$ cat config.mk
export PLATFORM = ihp-sg13g2
export DESIGN_NAME = mem_stage_flat
export DESIGN_NICKNAME = d
export VERILOG_FILES = /design/src/rtl/mem_stage_pkg.sv /design/src/rtl/mem_stage_if.sv /design/src/rtl/mem_access_fsm.sv /design/src/rtl/mem_stage.sv /design/src/flat_wrapper.sv
export SDC_FILE = /design/constraint.sdc
export NUM_CORES = 1
export LEC_CHECK = 0
export BUFFER_PORTS_ARGS = -buffer_cell sg13g2_buf_2
export CAP_MARGIN = 10
export CORE_ASPECT_RATIO = 1.2
export CORE_MARGIN = 35
export CORE_UTILIZATION = 50
export DETAILED_ROUTE_END_ITERATION = 7
export PLACE_DENSITY = 0.84
export SLEW_MARGIN = 20
export SYNTH_ARGS = -nofsm -noshare
export SYNTH_HDL_FRONTEND = slang
export SYNTH_SLANG_ARGS = --single-unit
$ cat constraint.sdc
create_clock -name CLK -period 1.4 [get_ports CLK]
set_clock_uncertainty 0.1 [all_clocks]
set_input_delay 0.21 -clock CLK [delete_from_list [all_inputs] [get_ports CLK]]
set_output_delay 0.21 -clock CLK [all_outputs]
set_load 0.02 [all_outputs]
$ cat src/rtl/mem_stage_pkg.sv
// Shared types and width constants for the memory stage.
package mem_stage_pkg;

    localparam int unsigned DATA_W = 32;
    localparam int unsigned REG_AW = 4;

    // IDLE also covers the first cycle of every access.
    // WAIT holds the request until MemAck arrives.
    typedef enum logic [0:0] {
        IDLE = 1'b0,
        WAIT = 1'b1
    } mem_state_t;

    typedef struct packed {
        logic              reg_write;
        logic              mem_write;
        logic              mem_to_reg;
        logic              pc_src;
        logic [REG_AW-1:0] wa3;
        logic [DATA_W-1:0] alu_result;
        logic [DATA_W-1:0] write_data;
    } ex_mem_t;

    typedef struct packed {
        logic              reg_write;
        logic              mem_to_reg;
        logic              pc_src;
        logic [REG_AW-1:0] wa3;
        logic [DATA_W-1:0] read_data;
        logic [DATA_W-1:0] alu_out;
    } mem_wb_t;

endpackage

$ cat src/rtl/mem_stage_if.sv
// Data-memory request/acknowledge bus between the memory stage and memory.
interface mem_stage_if
    import mem_stage_pkg::*;
();

    logic              MemReq;
    logic              MemWe;
    logic [DATA_W-1:0] MemAddr;
    logic [DATA_W-1:0] MemWData;
    logic              MemAck;
    logic [DATA_W-1:0] MemRData;

    modport master (
        output MemReq,
        output MemWe,
        output MemAddr,
        output MemWData,
        input  MemAck,
        input  MemRData
    );

    modport slave (
        input  MemReq,
        input  MemWe,
        input  MemAddr,
        input  MemWData,
        output MemAck,
        output MemRData
    );

endinterface

$ cat src/rtl/mem_access_fsm.sv
// Request/acknowledge access FSM for the memory stage.
// Optional watchdog (abort + sticky error) enabled by macro MEM_TIMEOUT_EN.
module mem_access_fsm
    import mem_stage_pkg::*;
#(
    parameter int unsigned TIMEOUT_CYCLES = 16
) (
    input  logic clk,
    input  logic rst,
    input  logic memop,
    input  logic mem_ack,
    output logic mem_req,
`ifdef MEM_TIMEOUT_EN
    output logic abort,
    output logic mem_err,
`endif
    output logic mem_stall
);

    mem_state_t state_q, state_d;

`ifdef MEM_TIMEOUT_EN
    // Last WAIT cycle that still stalls is TIMEOUT_CYCLES-1; together with the
    // initial IDLE cycle that gives TIMEOUT_CYCLES stall cycles before abort.
    localparam logic [7:0] TimeoutLast = 8'(TIMEOUT_CYCLES - 1);

    logic [7:0] cnt_q;
    logic       err_q;
`else
    logic unused_timeout;
    assign unused_timeout = |TIMEOUT_CYCLES;
`endif

    // State register.
    always_ff @(posedge clk) begin
        if (rst) begin
            state_q <= IDLE;
        end else begin
            state_q <= state_d;
        end
    end

    // Next-state and request generation.
    always_comb begin
        state_d = state_q;
        mem_req = 1'b0;
`ifdef MEM_TIMEOUT_EN
        abort   = 1'b0;
`endif
        unique case (state_q)
            IDLE: begin
                mem_req = memop;
                if (memop && !mem_ack) begin
                    state_d = WAIT;
                end
            end
            WAIT: begin
                mem_req = 1'b1;
                if (mem_ack) begin
                    state_d = IDLE;
                end
`ifdef MEM_TIMEOUT_EN
                else if (cnt_q == TimeoutLast) begin
                    // Dropping the request here also releases the stall.
                    mem_req = 1'b0;
                    abort   = 1'b1;
                    state_d = IDLE;
                end
`endif
            end
            default: state_d = IDLE;
        endcase
    end

    assign mem_stall = mem_req & ~mem_ack;

`ifdef MEM_TIMEOUT_EN
    // Wait counter: held at zero outside WAIT, so it starts from zero on entry.
    always_ff @(posedge clk) begin
        if (rst || state_q == IDLE) begin
            cnt_q <= '0;
        end else begin
            cnt_q <= cnt_q + 8'd1;
        end
    end

    // Sticky error flag, cleared only by reset.
    always_ff @(posedge clk) begin
        if (rst) begin
            err_q <= 1'b0;
        end else if (abort) begin
            err_q <= 1'b1;
        end
    end

    assign mem_err = err_q;
`endif

endmodule

$ cat src/rtl/mem_stage.sv
// Memory stage: EX/MEM register, data-memory access and MEM/WB register.
// Optional access watchdog and MemErrM port enabled by macro MEM_TIMEOUT_EN.
module mem_stage
    import mem_stage_pkg::*;
#(
    parameter int unsigned TIMEOUT_CYCLES = 16
) (
    input  logic              CLK,
    input  logic              RESET,
    input  logic              RegWriteE,
    input  logic              MemWriteE,
    input  logic              MemtoRegE,
    input  logic              PCSrcE,
    input  logic [REG_AW-1:0] WA3E,
    input  logic [DATA_W-1:0] ALUResultE,
    input  logic [DATA_W-1:0] WriteDataE,
    mem_stage_if.master       mem,
    output logic              MemStallM,
    output logic [DATA_W-1:0] ALUResultM,
    output logic              RegWriteM,
    output logic [REG_AW-1:0] WA3M,
    output logic              RegWriteW,
    output logic              MemtoRegW,
    output logic              PCSrcW,
    output logic [DATA_W-1:0] ReadDataW,
    output logic [DATA_W-1:0] ALUOutW,
`ifdef MEM_TIMEOUT_EN
    output logic              MemErrM,
`endif
    output logic [REG_AW-1:0] WA3W
);

    ex_mem_t exm_q;
    mem_wb_t mwb_q;
    logic    memop;
    logic    abort;

    assign memop = exm_q.mem_write | exm_q.mem_to_reg;

    mem_access_fsm #(
        .TIMEOUT_CYCLES(TIMEOUT_CYCLES)
    ) u_fsm (
        .clk      (CLK),
        .rst      (RESET),
        .memop    (memop),
        .mem_ack  (mem.MemAck),
        .mem_req  (mem.MemReq),
`ifdef MEM_TIMEOUT_EN
        .abort    (abort),
        .mem_err  (MemErrM),
`endif
        .mem_stall(MemStallM)
    );

`ifndef MEM_TIMEOUT_EN
    assign abort = 1'b0;
`endif

    // EX/MEM register: frozen while an access stalls the pipeline.
    always_ff @(posedge CLK) begin
        if (RESET) begin
            exm_q <= '0;
        end else if (!MemStallM) begin
            // A store never writes the register file, so drop its RegWrite here.
            exm_q.reg_write  <= RegWriteE & ~MemWriteE;
            exm_q.mem_write  <= MemWriteE;
            exm_q.mem_to_reg <= MemtoRegE;
            exm_q.pc_src     <= PCSrcE;
            exm_q.wa3        <= WA3E;
            exm_q.alu_result <= ALUResultE;
            exm_q.write_data <= WriteDataE;
        end
    end

    // MEM/WB register: bubble (control cleared, data held) on stall or abort.
    always_ff @(posedge CLK) begin
        if (RESET) begin
            mwb_q <= '0;
        end else if (MemStallM || abort) begin
            mwb_q.reg_write  <= 1'b0;
            mwb_q.mem_to_reg <= 1'b0;
            mwb_q.pc_src     <= 1'b0;
        end else begin
            mwb_q.reg_write  <= exm_q.reg_write;
            mwb_q.mem_to_reg <= exm_q.mem_to_reg;
            mwb_q.pc_src     <= exm_q.pc_src;
            mwb_q.wa3        <= exm_q.wa3;
            mwb_q.read_data  <= mem.MemRData;
            mwb_q.alu_out    <= exm_q.alu_result;
        end
    end

    assign mem.MemWe    = exm_q.mem_write;
    assign mem.MemAddr  = exm_q.alu_result;
    assign mem.MemWData = exm_q.write_data;

    assign ALUResultM = exm_q.alu_result;
    assign RegWriteM  = exm_q.reg_write;
    assign WA3M       = exm_q.wa3;

    assign RegWriteW  = mwb_q.reg_write;
    assign MemtoRegW  = mwb_q.mem_to_reg;
    assign PCSrcW     = mwb_q.pc_src;
    assign WA3W       = mwb_q.wa3;
    assign ReadDataW  = mwb_q.read_data;
    assign ALUOutW    = mwb_q.alu_out;

endmodule

$ cat src/flat_wrapper.sv
// flat-port wrapper written by rule: the top's interface ports become plain ports
module mem_stage_flat import mem_stage_pkg::*;
#(
    parameter int unsigned TIMEOUT_CYCLES = 16
)
  (CLK, RESET, RegWriteE, MemWriteE, MemtoRegE, PCSrcE, WA3E, ALUResultE, WriteDataE, MemStallM, ALUResultM, RegWriteM, WA3M, RegWriteW, MemtoRegW, PCSrcW, ReadDataW, ALUOutW, WA3W, mem_MemReq, mem_MemWe, mem_MemAddr, mem_MemWData, mem_MemAck, mem_MemRData);
  mem_stage_if mem_i ();
  input  logic CLK;
  input  logic RESET;
  input  logic RegWriteE;
  input  logic MemWriteE;
  input  logic MemtoRegE;
  input  logic PCSrcE;
  input  logic [REG_AW-1:0] WA3E;
  input  logic [DATA_W-1:0] ALUResultE;
  input  logic [DATA_W-1:0] WriteDataE;
  output logic MemStallM;
  output logic [DATA_W-1:0] ALUResultM;
  output logic RegWriteM;
  output logic [REG_AW-1:0] WA3M;
  output logic RegWriteW;
  output logic MemtoRegW;
  output logic PCSrcW;
  output logic [DATA_W-1:0] ReadDataW;
  output logic [DATA_W-1:0] ALUOutW;
  output logic [REG_AW-1:0] WA3W;
  output wire logic [$bits(mem_i.MemReq)-1:0] mem_MemReq;
  output wire logic [$bits(mem_i.MemWe)-1:0] mem_MemWe;
  output wire logic [$bits(mem_i.MemAddr)-1:0] mem_MemAddr;
  output wire logic [$bits(mem_i.MemWData)-1:0] mem_MemWData;
  input wire logic [$bits(mem_i.MemAck)-1:0] mem_MemAck;
  input wire logic [$bits(mem_i.MemRData)-1:0] mem_MemRData;
  assign mem_MemReq = mem_i.MemReq;
  assign mem_MemWe = mem_i.MemWe;
  assign mem_MemAddr = mem_i.MemAddr;
  assign mem_MemWData = mem_i.MemWData;
  assign mem_i.MemAck = mem_MemAck;
  assign mem_i.MemRData = mem_MemRData;
  mem_stage #(.TIMEOUT_CYCLES(TIMEOUT_CYCLES)) u_core (.CLK(CLK), .RESET(RESET), .RegWriteE(RegWriteE), .MemWriteE(MemWriteE), .MemtoRegE(MemtoRegE), .PCSrcE(PCSrcE), .WA3E(WA3E), .ALUResultE(ALUResultE), .WriteDataE(WriteDataE), .mem(mem_i), .MemStallM(MemStallM), .ALUResultM(ALUResultM), .RegWriteM(RegWriteM), .WA3M(WA3M), .RegWriteW(RegWriteW), .MemtoRegW(MemtoRegW), .PCSrcW(PCSrcW), .ReadDataW(ReadDataW), .ALUOutW(ALUOutW), .WA3W(WA3W));
endmodule
After elaboration in Yosys (flattened, before gate mapping)
Index checks and enable logic that the tools add are counted.
Storage, ports and cells
  bits in registers: 144
  bits of input ports: 107
  output and inout port bits: 175
  logic and storage cells: 27
Cells by class
  muxes and demuxes: 4
  bitwise logic cells: 6
  reduce and logical (&&, ||, !) cells: 3
Operator list (number)
  $pmux 1 s2: 2
  $not 1->1: 3
  $and 1x1->1: 2
  $mux 1: 2
  $reduce_or 2->1: 1
  $logic_and 1x1->1: 1
  $logic_not 1->1: 1
  $or 1x1->1: 1

Longest topological paths before layout
Gate-level depths: netlist of run 1.
  depth after elaboration: 4
  gate-level depth with buffers: 7
  depth with buffers taken out: 3

Modules after synthesis
From an unflattened synthesis of run 1, not the netlist that was laid out.
Second synthesis, totals
  cells, all modules: 724
  area, all modules: 12229.1 µm²
By module, submodules not included
  mem_stage: instances 1, cells each 718, area each 12132.9 µm²
  mem_access_fsm: instances 1, cells each 6, area each 96.2 µm²

Worst setup path after synthesis of run 1
Ideal clock, no wire load.
  kind: register -> register
  start: reg u_core.exm_q (netlist bit u_core.mem.MemWe)
  end: reg u_core.mwb_q (netlist bit u_core.ALUOutW[0])
  library setup time: 127 ps
  data arrival time: 894 ps
  slack: 279 ps
  cell stages (with the launch flop): 8
  cells stage by stage: dfrbpq_1 or3_1 buf_4 a21o_1 buf_2 buf_8 buf_4 o21ai_1
On the way
  longest elaborated chain between the ends: 3
Ends and longest elaborated chain
  from (decl): RTL line mem_stage.sv:33  | ex_mem_t exm_q;
  $or 1x1->1: RTL line mem_stage.sv:38  | assign memop = exm_q.mem_write | exm_q.mem_to_reg;
  $pmux 1 s2: RTL line mem_access_fsm.sv:50  | unique case (state_q)
  $and 1x1->1: RTL line mem_access_fsm.sv:75  | assign mem_stall = mem_req & ~mem_ack;
  to (decl): RTL line mem_stage.sv:34  | mem_wb_t mwb_q;
Every way passes these cells.
A chain may end at the register's enable or synchronous reset.

==> impl_metrics.py, run 1 <==
metrics = {
    "yosys": {
        "yosys.area.top_type": "dfrbpq_1",
        "syn_area_sq_mm": 0.0116,
        "synth_top_cell_area_share_pct": 60.6,
        "yosys_warnings": 1,
        "synthCells": 723,
        "avgSynthCellArea_sq_um": 16.1,
        "synth_seq_area_share_pct": 60.6,
        "synth_flop_cell": "dfrbpq_1",
        "synthTopCellsByCount": "dfrbpq_1, inv_1, o21ai_1, nand3_1, buf_1",
        "synthTopCellsByArea": "dfrbpq_1, o21ai_1, nand3_1",
        "synth_cell_types": 15,
        "synth_most_common_cell": "dfrbpq_1",
        "ys_ff_latch": 144,
    },
    "drt": {
        "metal4_length_mm": 2.46,
        "drc_errors": 0,
        "wl_per_cell_microns": 32.0,
        "first_iter_violations": 426,
        "viasPerCell": 5.49,
        "metal2_length_mm": 22.2,
        "maxUsedRoutingLayer": "Metal5",
        "dr.pass1.iters": 5,
        "routed-wl-metal3_mm": 15.6,
        "wl_mm": 40.2,
        "vias": 6885,
        "ant_nets": 0,
    },
    "floorplanning": {
        "die_h_microns": 237,
        "initial_utilization_pct": 51.4,
        "die_area_sq_mm": 0.0496,
        "die-width_microns": 209,
        "placementRows": 43,
        "taps": 0,
        "ios": 282,
        "coreArea_sq_mm": 0.0226,
    },
    "critical_path": {
        "path_cells": "dlygate4sd3_1, buf_2, nor2_2, buf_2, buf_2, buf_1, nand3_1, o21ai_1",
        "worstPathRequired_ps": 1540,
        "worstPathArrival_ps": 1470,
        "worstSetupPathType": "in -> reg",
        "start_kind": "primary input",
        "critical_path.top_delay_family": "buffers and inverters",
        "worst-path-buf-inv": 5,
        "r2r_cells": 5,
        "endpoint_kind": "flop",
        "cp_max_fo": 8,
        "critPathMaxStageDelay_ps": 380,
        "crit_top_cell": "buf_2",
        "critPathSlowestCell": "dlygate4sd3_1",
        "crit_cells": 8,
    },
    "cells_and_area": {
        "nets": 1348,
        "final_util_pct": 79.8,
        "stdcell_count": 1255,
        "syn_to_final_growth_pct": 55.1,
        "antennaDiodeCount": 0,
        "drive_above_1_share_pct": 27.9,
    },
    "timing": {
        "tightest_slew_ps": 205,
        "finalCritPeriodShare_pct": 95.5,
        "drv_fanout": 1,
        "setup_violations": 0,
        "rsz0062_at_grt": "false",
        "maxSlewViolCount": 0,
        "period_minus_slack_ps": 1340,
        "hold_viol_final": 0,
        "finalSetupTns_ps": 0,
        "slew_headroom_pct": 91.8,
        "max_freq_mhz": 748,
    },
    "clocking": {
        "clkTransAtPathRegs_ps": 30,
        "numCtsBuffers": 49,
        "cts_max_level": 5,
        "cts_tree": "done",
        "post_cts.repair.setup_buffers": 0,
        "root_buffer": "buf_8",
        "clk_latency_ps": 370,
        "clock_sinks": 144,
        "cts_max_path_buffers": 3,
    },
    "min_path": {
        "holdPathStages": 4,
        "hold_class": "in -> reg",
    },
    "placed_design": {
        "post-place-cells": 1085,
        "io_buffers": 281,
        "gp_congestion": 0.596,
        "dp_hpwl_mm": 26.8,
    },
    "flow_run": {
        "max-cap-violations": 0,
    },
    "grt": {
        "grt_pass1_wl_mm": 56.7,
        "track_usage_pct": 10.5,
        "antenna_found_initial": 0,
        "grt_pass1_vias": 6666,
        "grt-ovfl-total": 0,
        "grt_max_degree": 17,
    },
    "power_and_ir_drop": {
        "power_density_mw_per_mm2": 692,
        "leakage_nw": 475,
        "design_power_total_w": 0.0125,
        "peakVddDrop_uv": 14300,
    },
    "run_status": {
        "run_status": "complete, but fails checks",
        "violations": "max-fanout violations",
    },
}
[final timing paths]
| kind | from | endpoint | slack [ps] |
|---|---|---|---|
| max | RESET | u_core.ReadDataW[5] | 60 |
| min | mem_MemAck | u_core.RegWriteW | 100 |
| max reg2reg | u_core.mem.MemWe | u_core.mem.MemWData[11] | 100 |
| min reg2reg | u_core.exm_q[68] | u_core.PCSrcW | 170 |
[area by class of cell]
class | count | area [sq um]
Sequential cell | 144 | 7050
Timing Repair Buffer | 472 | 4970
Fill cell | 763 | 4570
Multi-Input combinational cell | 290 | 2640
Clock buffer | 49 | 1500
Tie cell | 144 | 1050
Inverter | 140 | 762
Clock inverter | 16 | 87.1
[logic make-up after synthesis]
family	share of synthesized area (%)
buffers and inverters	16.7
and+or+nand+nor	11.5
DFF	60.6
AOI/OAI and AO/OA	11.1
other	0.0624
[flip-flops by register name (all words and copies together) (netlist names)]
register              flops
u_core.MemtoRegW          1
u_core.WA3W               4
u_core.RegWriteM          1
u_core.ReadDataW         32
u_core.PCSrcW             1
u_core.u_fsm.state_q      1
u_core.exm_q              2
u_core.RegWriteW          1
u_core.ALUOutW           32
u_core.mem.MemWData      32
u_core.mem.MemWe          1
u_core.WA3M               4
u_core.ALUResultM        32
[per-layer routing]
metal | up-vias | track usage [%]
Metal1 | 3248 | -
Metal2 | 3260 | 28.9
Metal3 | 373 | 14.4
Metal4 | 4 | 0.675
Metal5 | - | 0
[tightest hold or removal path, stage by stage]
cell and delay [ps]:
buf_2 60, inv_1 60, a21oi_1 110, and2_1 80
[placed cells by master, fill, tap and decap left out, drive strengths merged, types with 3 or more instances in the layout]
master         n
and2           5
dlygate4sd3  105
nand3        138
nand2          3
dfrbpq       144
o21ai        140
inv          156
tiehi        144
buf          416
[report_power, final]
part	internal, W	total, W	switching [W]
registers	0.00594	0.00608	0.000141
logic	0.000590	0.00145	0.000858
clock network	0.00342	0.00496	0.00154
total	0.00995	0.0125	0.00254
[metrics by stage]
stage	worst slack, ps	cell area, sq um	hold WS [ps]
3_5_place_dp	86.0	14700	172
3_3_place_gp	131	14700	169
4_1_cts	17.4	18000	79.0
5_1_grt	10.5	18100	132
2_1_floorplan	279	12700	155
6_report	63.6	18100	96.6
[what timing repair did]
action | 4_1_cts | 5_1_grt
gates resized for setup | 2 | 5
setup endpoints to repair | 2 | 14
hold buffers | 105 | 0
endpoints found under the hold margin | 107 | 0
Note: power is estimated with default switching activity, not from simulation.
==> inputs of run 2 (changes only) <==
--- a/config.mk
+++ b/config.mk
@@ -5,11 +5,12 @@
 export SDC_FILE = /design/constraint.sdc
 export NUM_CORES = 1
 export LEC_CHECK = 0
+export ABC_AREA = 1
 export BUFFER_PORTS_ARGS = -buffer_cell sg13g2_buf_2
 export CAP_MARGIN = 10
 export CORE_ASPECT_RATIO = 1.2
 export CORE_MARGIN = 35
-export CORE_UTILIZATION = 50
+export CORE_UTILIZATION = 51
 export DETAILED_ROUTE_END_ITERATION = 7
 export PLACE_DENSITY = 0.84
 export SLEW_MARGIN = 20
==> impl_metrics.py, run 2 <==
metrics = {
    "grt": {
        "grt_use_metal2_pct": 29.3,
        "gr-max-usage-layer": "Metal2",
        "antenna_found_initial": 0,
        "track_usage_pct": 10.4,
        "grt_max_degree": 17,
        "grt_pass1_wl_mm": 59.3,
        "grt-ovfl-total": 0,
        "grt_util_metal3_pct": 13.3,
        "grt_pass1_vias": 7201,
        "metal4_usage_pct": 0.974,
    },
    "power_and_ir_drop": {
        "peakVddDrop_uv": 13700,
        "clkPwrFrac_pct": 39.2,
        "seq_power_share_pct": 48.3,
        "p_sw_w": 0.00257,
        "swShare_pct": 20.5,
        "comb_power_share_pct": 12.4,
        "leakage_nw": 478,
        "internal-power_w": 0.0100,
        "power_density_mw_per_mm2": 657,
    },
    "critical_path": {
        "worstSetupPathType": "reg -> out",
        "worst-path-buf-inv": 3,
        "critPathMaxStageDelay_ps": 200,
        "critPathSlowestCell": "dfrbpq_1",
        "worstPathRequired_ps": 1090,
        "crit_top_cell": "buf_2",
        "r2r_cells": 8,
        "critical_path.top_delay_family": "buffers and inverters",
        "worst-r2r-setup-slack_ps": 70,
        "worstPathArrival_ps": 1020,
        "endpoint_kind": "output port",
        "cp_max_fo": 6,
        "reg2reg_from": "u_core.mem.MemWe",
        "start_kind": "flop",
        "regToRegEndpoint": "u_core.ReadDataW[28]",
        "startpoint": "u_core.mem.MemWe",
        "path_cells": "nor2_2, nand2_2, buf_8, buf_2, buf_2",
    },
    "clocking": {
        "numCtsBuffers": 49,
        "cts_tree": "done",
        "clock_sinks": 144,
        "clk_latency_ps": 360,
        "cts_max_level": 5,
        "root_buffer": "buf_8",
        "clkTransAtPathRegs_ps": 20,
        "cts_max_path_buffers": 3,
    },
    "min_path": {
        "holdPathStages": 4,
        "worstHoldEndpoint": "u_core.RegWriteM",
        "hold_class": "in -> reg",
        "holdCritStartpoint": "mem_MemAck",
    },
    "yosys": {
        "synth_top_cell_area_share_pct": 56.3,
        "avgSynthCellArea_sq_um": 16.6,
        "synth_seq_area_share_pct": 56.3,
        "yosys_warnings": 1,
        "synthCells": 757,
        "synthTopCellsByCount": "buf_1, dfrbpq_1, nand2_1, nand3_1, nand4_1",
        "synth_most_common_cell": "buf_1",
        "yosys.area.top_type": "dfrbpq_1",
        "synthTopCellsByArea": "dfrbpq_1, nand4_1, nand3_1",
        "ys_ff_latch": 144,
        "synth_flop_cell": "dfrbpq_1",
        "syn_area_sq_mm": 0.0125,
        "synth_cell_types": 16,
    },
    "timing": {
        "period_minus_slack_ps": 1330,
        "holdWs_ps": 45.8,
        "max_freq_mhz": 749,
        "setup_violations": 0,
        "finalCritPeriodShare_pct": 95.3,
        "hold_viol_final": 0,
        "slew_headroom_pct": 92.7,
        "tightest_slew_ps": 184,
        "maxSlewViolCount": 0,
        "drv_fanout": 1,
    },
    "drt": {
        "dr.pass1.iters": 5,
        "wl_per_cell_microns": 32.1,
        "wl_mm": 42.2,
        "vias": 7681,
        "first_iter_violations": 654,
        "ant_nets": 0,
        "drc_errors": 0,
        "viasPerCell": 5.85,
    },
    "placed_design": {
        "io_buffers": 281,
        "gp_congestion": 0.578,
        "place_area_sq_mm": 0.0158,
        "dp_hpwl_mm": 29.3,
    },
    "floorplanning": {
        "initial_utilization_pct": 52.8,
        "taps": 0,
        "die_area_sq_mm": 0.0515,
        "coreArea_sq_mm": 0.0237,
        "die-width_microns": 213,
        "ios": 282,
        "die_h_microns": 242,
        "placementRows": 44,
    },
    "cells_and_area": {
        "antennaDiodeCount": 0,
        "final_cell_mix": "buf_2, dfrbpq_1, tiehi, nand3_1, nand2_1",
        "final_util_pct": 80.6,
        "nets": 1406,
        "finalInstanceArea_sq_mm": 0.0191,
        "drive_above_1_share_pct": 28.4,
        "num-fill-cells": 841,
        "syn_to_final_growth_pct": 52.6,
        "layout_commonest_cell": "buf_2",
    },
    "run_status": {
        "run_status": "complete, but fails checks",
        "violations": "max-fanout violations",
    },
    "flow_run": {
        "max-cap-violations": 0,
    },
}
[run 2: cell types whose count changed in the layout (fill, tap and decap cells not counted), sizes merged, moves of 3 or more]
| cell | before | now |
|---|---|---|
| nand4 | 0 | 139 |
| inv | 156 | 21 |
| and2 | 5 | 0 |
| nor2b | 0 | 3 |
| nand2 | 3 | 143 |
| o21ai | 140 | 0 |
| buf | 416 | 469 |
| nand3 | 138 | 142 |
[run 2: power groups by stage]
| stage | clock network [W] | logic (W) | registers (W) |
|---|---|---|---|
| 2_1_floorplan | 0 | 0.000731 | 0.00614 |
| 4_1_cts | 0.00493 | 0.00151 | 0.00607 |
| 6_report | 0.00493 | 0.00156 | 0.00608 |
| 3_5_place_dp | 0 | 0.00131 | 0.00611 |
| 5_1_grt | 0.00516 | 0.00168 | 0.00610 |
| 3_3_place_gp | 0 | 0.00128 | 0.00610 |
[run 2: worst max-delay path by stage]
stage	depth (start not counted)	endpoint	slack [ps]
floorplan	7	MemStallM	340
global placement	7	u_core.mem.MemWData[4]	210
detailed placement	7	u_core.ALUResultM[17]	160
CTS	5	mem_MemReq	5
global route	6	MemStallM	-4
finish	5	mem_MemReq	70
[run 2: final cells by class]
class / count / area, sq um / share of cell area (%)
Sequential cell: 144 / 7050 / 36.9
Timing Repair Buffer: 526 / 5510 / 28.8
Multi-Input combinational cell: 429 / 3890 / 20.4
Clock buffer: 49 / 1500 / 7.87
Tie cell: 144 / 1050 / 5.47
Clock inverter: 16 / 87.1 / 0.455
Inverter: 5 / 30.8 / 0.161
[run 2: kinds of logic (layout without fill, tap and decap cells)]
group         Yosys count  count (layout)  synth area share (%)
buf+inv               183             596                  12.6
flops                 144             144                  56.3
other cells             1             144                0.0579
simple gates          429             429                  31.0
[run 2: what timing repair did]
item / 4_1_cts / 5_1_grt
setup buffers: 1 / 0
resized for setup: 3 / 7
setup endpoints to repair: 2 / 42
hold buffers: 106 / 0
endpoints found under the hold margin: 106 / 0
pin swaps: 0 / 0
[run 2: worst min-delay path, stage by stage]
cell and delay (ps):
buf_2 70, inv_2 80, nand4_1 70, nand2_1 50
[run 2: layer usage]
metal | wire length, microns | vias to the layer above
Metal1 | - | 3639
Metal2 | 23000 | 3564
Metal3 | 15600 | 478
Metal4 | 3510 | 0
Metal5 | 0 | -
[run 2: metrics by stage]
step                setup TNS (ps)  cells  setup slack, ps  power (W)
global placement                 0   1141              211    0.00738
detailed placement               0   1141              162    0.00741
finish                           0   1313             65.5     0.0126
global route                 -3.95   1313            -3.68     0.0129
CTS                              0   1313             4.95     0.0125
floorplan                        0    900              340    0.00687
==> inputs of run 3 (changes only) <==
==> constraint.sdc (replaced) <==
create_clock -name CLK -period 1.4 [get_ports CLK]
set_clock_uncertainty 0.1 [all_clocks]
set_input_delay 0.42 -clock CLK [delete_from_list [all_inputs] [get_ports CLK]]
set_output_delay 0.42 -clock CLK [all_outputs]
set_load 0.02 [all_outputs]
==> impl_metrics.py, run 3 (synthesis gave the netlist of run 2 again) <==
metrics = {
    "drt": {
        "drc_errors": 0,
        "vias": 6647,
        "dr.pass1.iters": 5,
        "wl_mm": 35.6,
        "viasPerCell": 5.45,
        "wl_per_cell_microns": 29.2,
        "first_iter_violations": 453,
        "metal2_length_mm": 19.9,
        "ant_nets": 0,
        "routed-wl-metal3_mm": 14.4,
        "metal4_length_mm": 1.28,
    },
    "cells_and_area": {
        "antennaDiodeCount": 0,
        "finalInstanceArea_sq_mm": 0.0177,
        "num-fill-cells": 1043,
        "final_cell_mix": "buf_2, tiehi, dfrbpq_1, nand3_1, nand2_1",
        "syn_to_final_growth_pct": 41.6,
        "nets": 1313,
        "drive_above_1_share_pct": 32.5,
        "layout_commonest_cell": "buf_2",
    },
    "clocking": {
        "numCtsBuffers": 49,
        "cts_max_level": 5,
        "cts_max_path_buffers": 3,
        "clock_sinks": 144,
        "root_buffer": "buf_8",
        "clk_latency_ps": 370,
        "clkTransAtPathRegs_ps": 30,
        "cts_tree": "done",
    },
    "grt": {
        "grt_pass1_wl_mm": 50.8,
        "antenna_found_initial": 0,
        "grt_pass1_vias": 6557,
        "grt_max_degree": 17,
        "grt-ovfl-total": 0,
        "track_usage_pct": 8.87,
    },
    "power_and_ir_drop": {
        "power_density_mw_per_mm2": 697,
        "design_power_total_w": 0.0124,
        "peakVddDrop_uv": 12200,
        "leakage_nw": 516,
    },
    "timing": {
        "holdWs_ps": 91.0,
        "max_freq_mhz": 724,
        "maxSlewViolCount": 0,
        "drv_fanout": 1,
        "rsz0062_at_grt": "true",
        "setup_violations": 0,
        "hold_viol_final": 0,
        "tightest_slew_ps": 181,
        "period_minus_slack_ps": 1380,
        "slew_headroom_pct": 92.8,
        "finalCritPeriodShare_pct": 98.7,
    },
    "critical_path": {
        "endpoint_kind": "output port",
        "worstPathRequired_ps": 880,
        "start_kind": "flop",
        "cp_max_fo": 3,
        "worstSetupPathType": "reg -> out",
        "startpoint": "u_core.mem.MemWe",
        "worstPathArrival_ps": 860,
        "reg2reg_from": "u_core.mem.MemWe",
    },
    "run_status": {
        "violations": "max-fanout violations",
        "run_status": "complete, but fails checks",
    },
    "floorplanning": {
        "coreArea_sq_mm": 0.0237,
        "die_h_microns": 242,
        "taps": 0,
        "initial_utilization_pct": 52.8,
        "ios": 282,
        "die-width_microns": 213,
        "die_area_sq_mm": 0.0515,
        "placementRows": 44,
    },
    "placed_design": {
        "place_area_sq_mm": 0.0160,
        "dp_hpwl_mm": 29.1,
        "gp_congestion": 0.573,
        "io_buffers": 281,
    },
    "flow_run": {
        "max-cap-violations": 0,
    },
    "min_path": {
        "holdCritStartpoint": "RESET",
        "hold_class": "in -> reg",
    },
}
==> run 3: changes by cell type in the layout (fill, tap and decap cells not counted) <==
cell           before  now
buf_2             308  314
buf_1             101   92
dfrbpq_1          144  143
dfrbpq_2            0    1
inv_1              19   18
inv_2               2    3
buf_8              43   53
buf_16             16   17
dlygate4sd3_1     106    0
buf_4               1    6
==> run 3: path summary, 6_finish.rpt <==
kind | end | slack [ps] | cells after the start
worst max-delay path | MemStallM | 20 | 5
worst min-delay path | u_core.u_fsm.state_q | 90 | 2
worst min register to register | u_core.PCSrcW | 180 | 1
worst max register to register | u_core.ReadDataW[14] | 80 | 10
==> run 3: worst max-delay path: stages (launching register included) <==
cell	delay, ps
dfrbpq_2	180
nor2_2	60
nand2_2	80
nand2_2	60
inv_2	40
buf_8	80
==> run 3: layout make-up <==
type                    count  area [sq um]  share of cell area, %
tie cells                 144          1050                   5.89
repair buffers            433          4120                   23.2
clock buffers              49          1500                   8.48
flip-flops and latches    144          7060                   39.8
inverters                   5          32.7                  0.184
clock inverters            16          87.1                  0.491
multi-input cells         429          3890                   21.9
==> run 3: repair_timing <==
item                                    in CTS  in global routing
pin swaps                                    2                  1
gates cloned                                 0                  0
setup buffers                                3                  0
hold buffers                                 0                  0
endpoints found under the setup margin       6                 74
resized for setup                            9                 11
==> run 3: where the power goes <==
group | switching (W) | internal [W]
clock network | 0.00147 | 0.00342
logic | 0.000853 | 0.000549
registers | 0.000129 | 0.00594
total | 0.00245 | 0.00990
==> run 3: metal layers <==
metal / global-route usage [%] / part of all wire, % / vias to the layer above
Metal5: 0 / 0 / -
Metal4: 0.722 / 3.6 / 0
Metal3: 12.8 / 41 / 160
Metal2: 23.1 / 56 / 3046
Metal1: - / - / 3441
==> run 3: per-stage QoR <==
| stage | utilization (%) | std cells | worst slack (ps) | TNS, ps |
|---|---|---|---|---|
| floorplan | - | 900 | 72.9 | 0 |
| global placement | 67.4 | 1146 | 43.4 | 0 |
| detailed placement | 67.6 | 1152 | -175 | -1790 |
| CTS | 74.7 | 1220 | -16.5 | -16.5 |
| global route | 74.8 | 1220 | -59.4 | -114 |
| finish | 74.8 | 1220 | 18.1 | 0 |
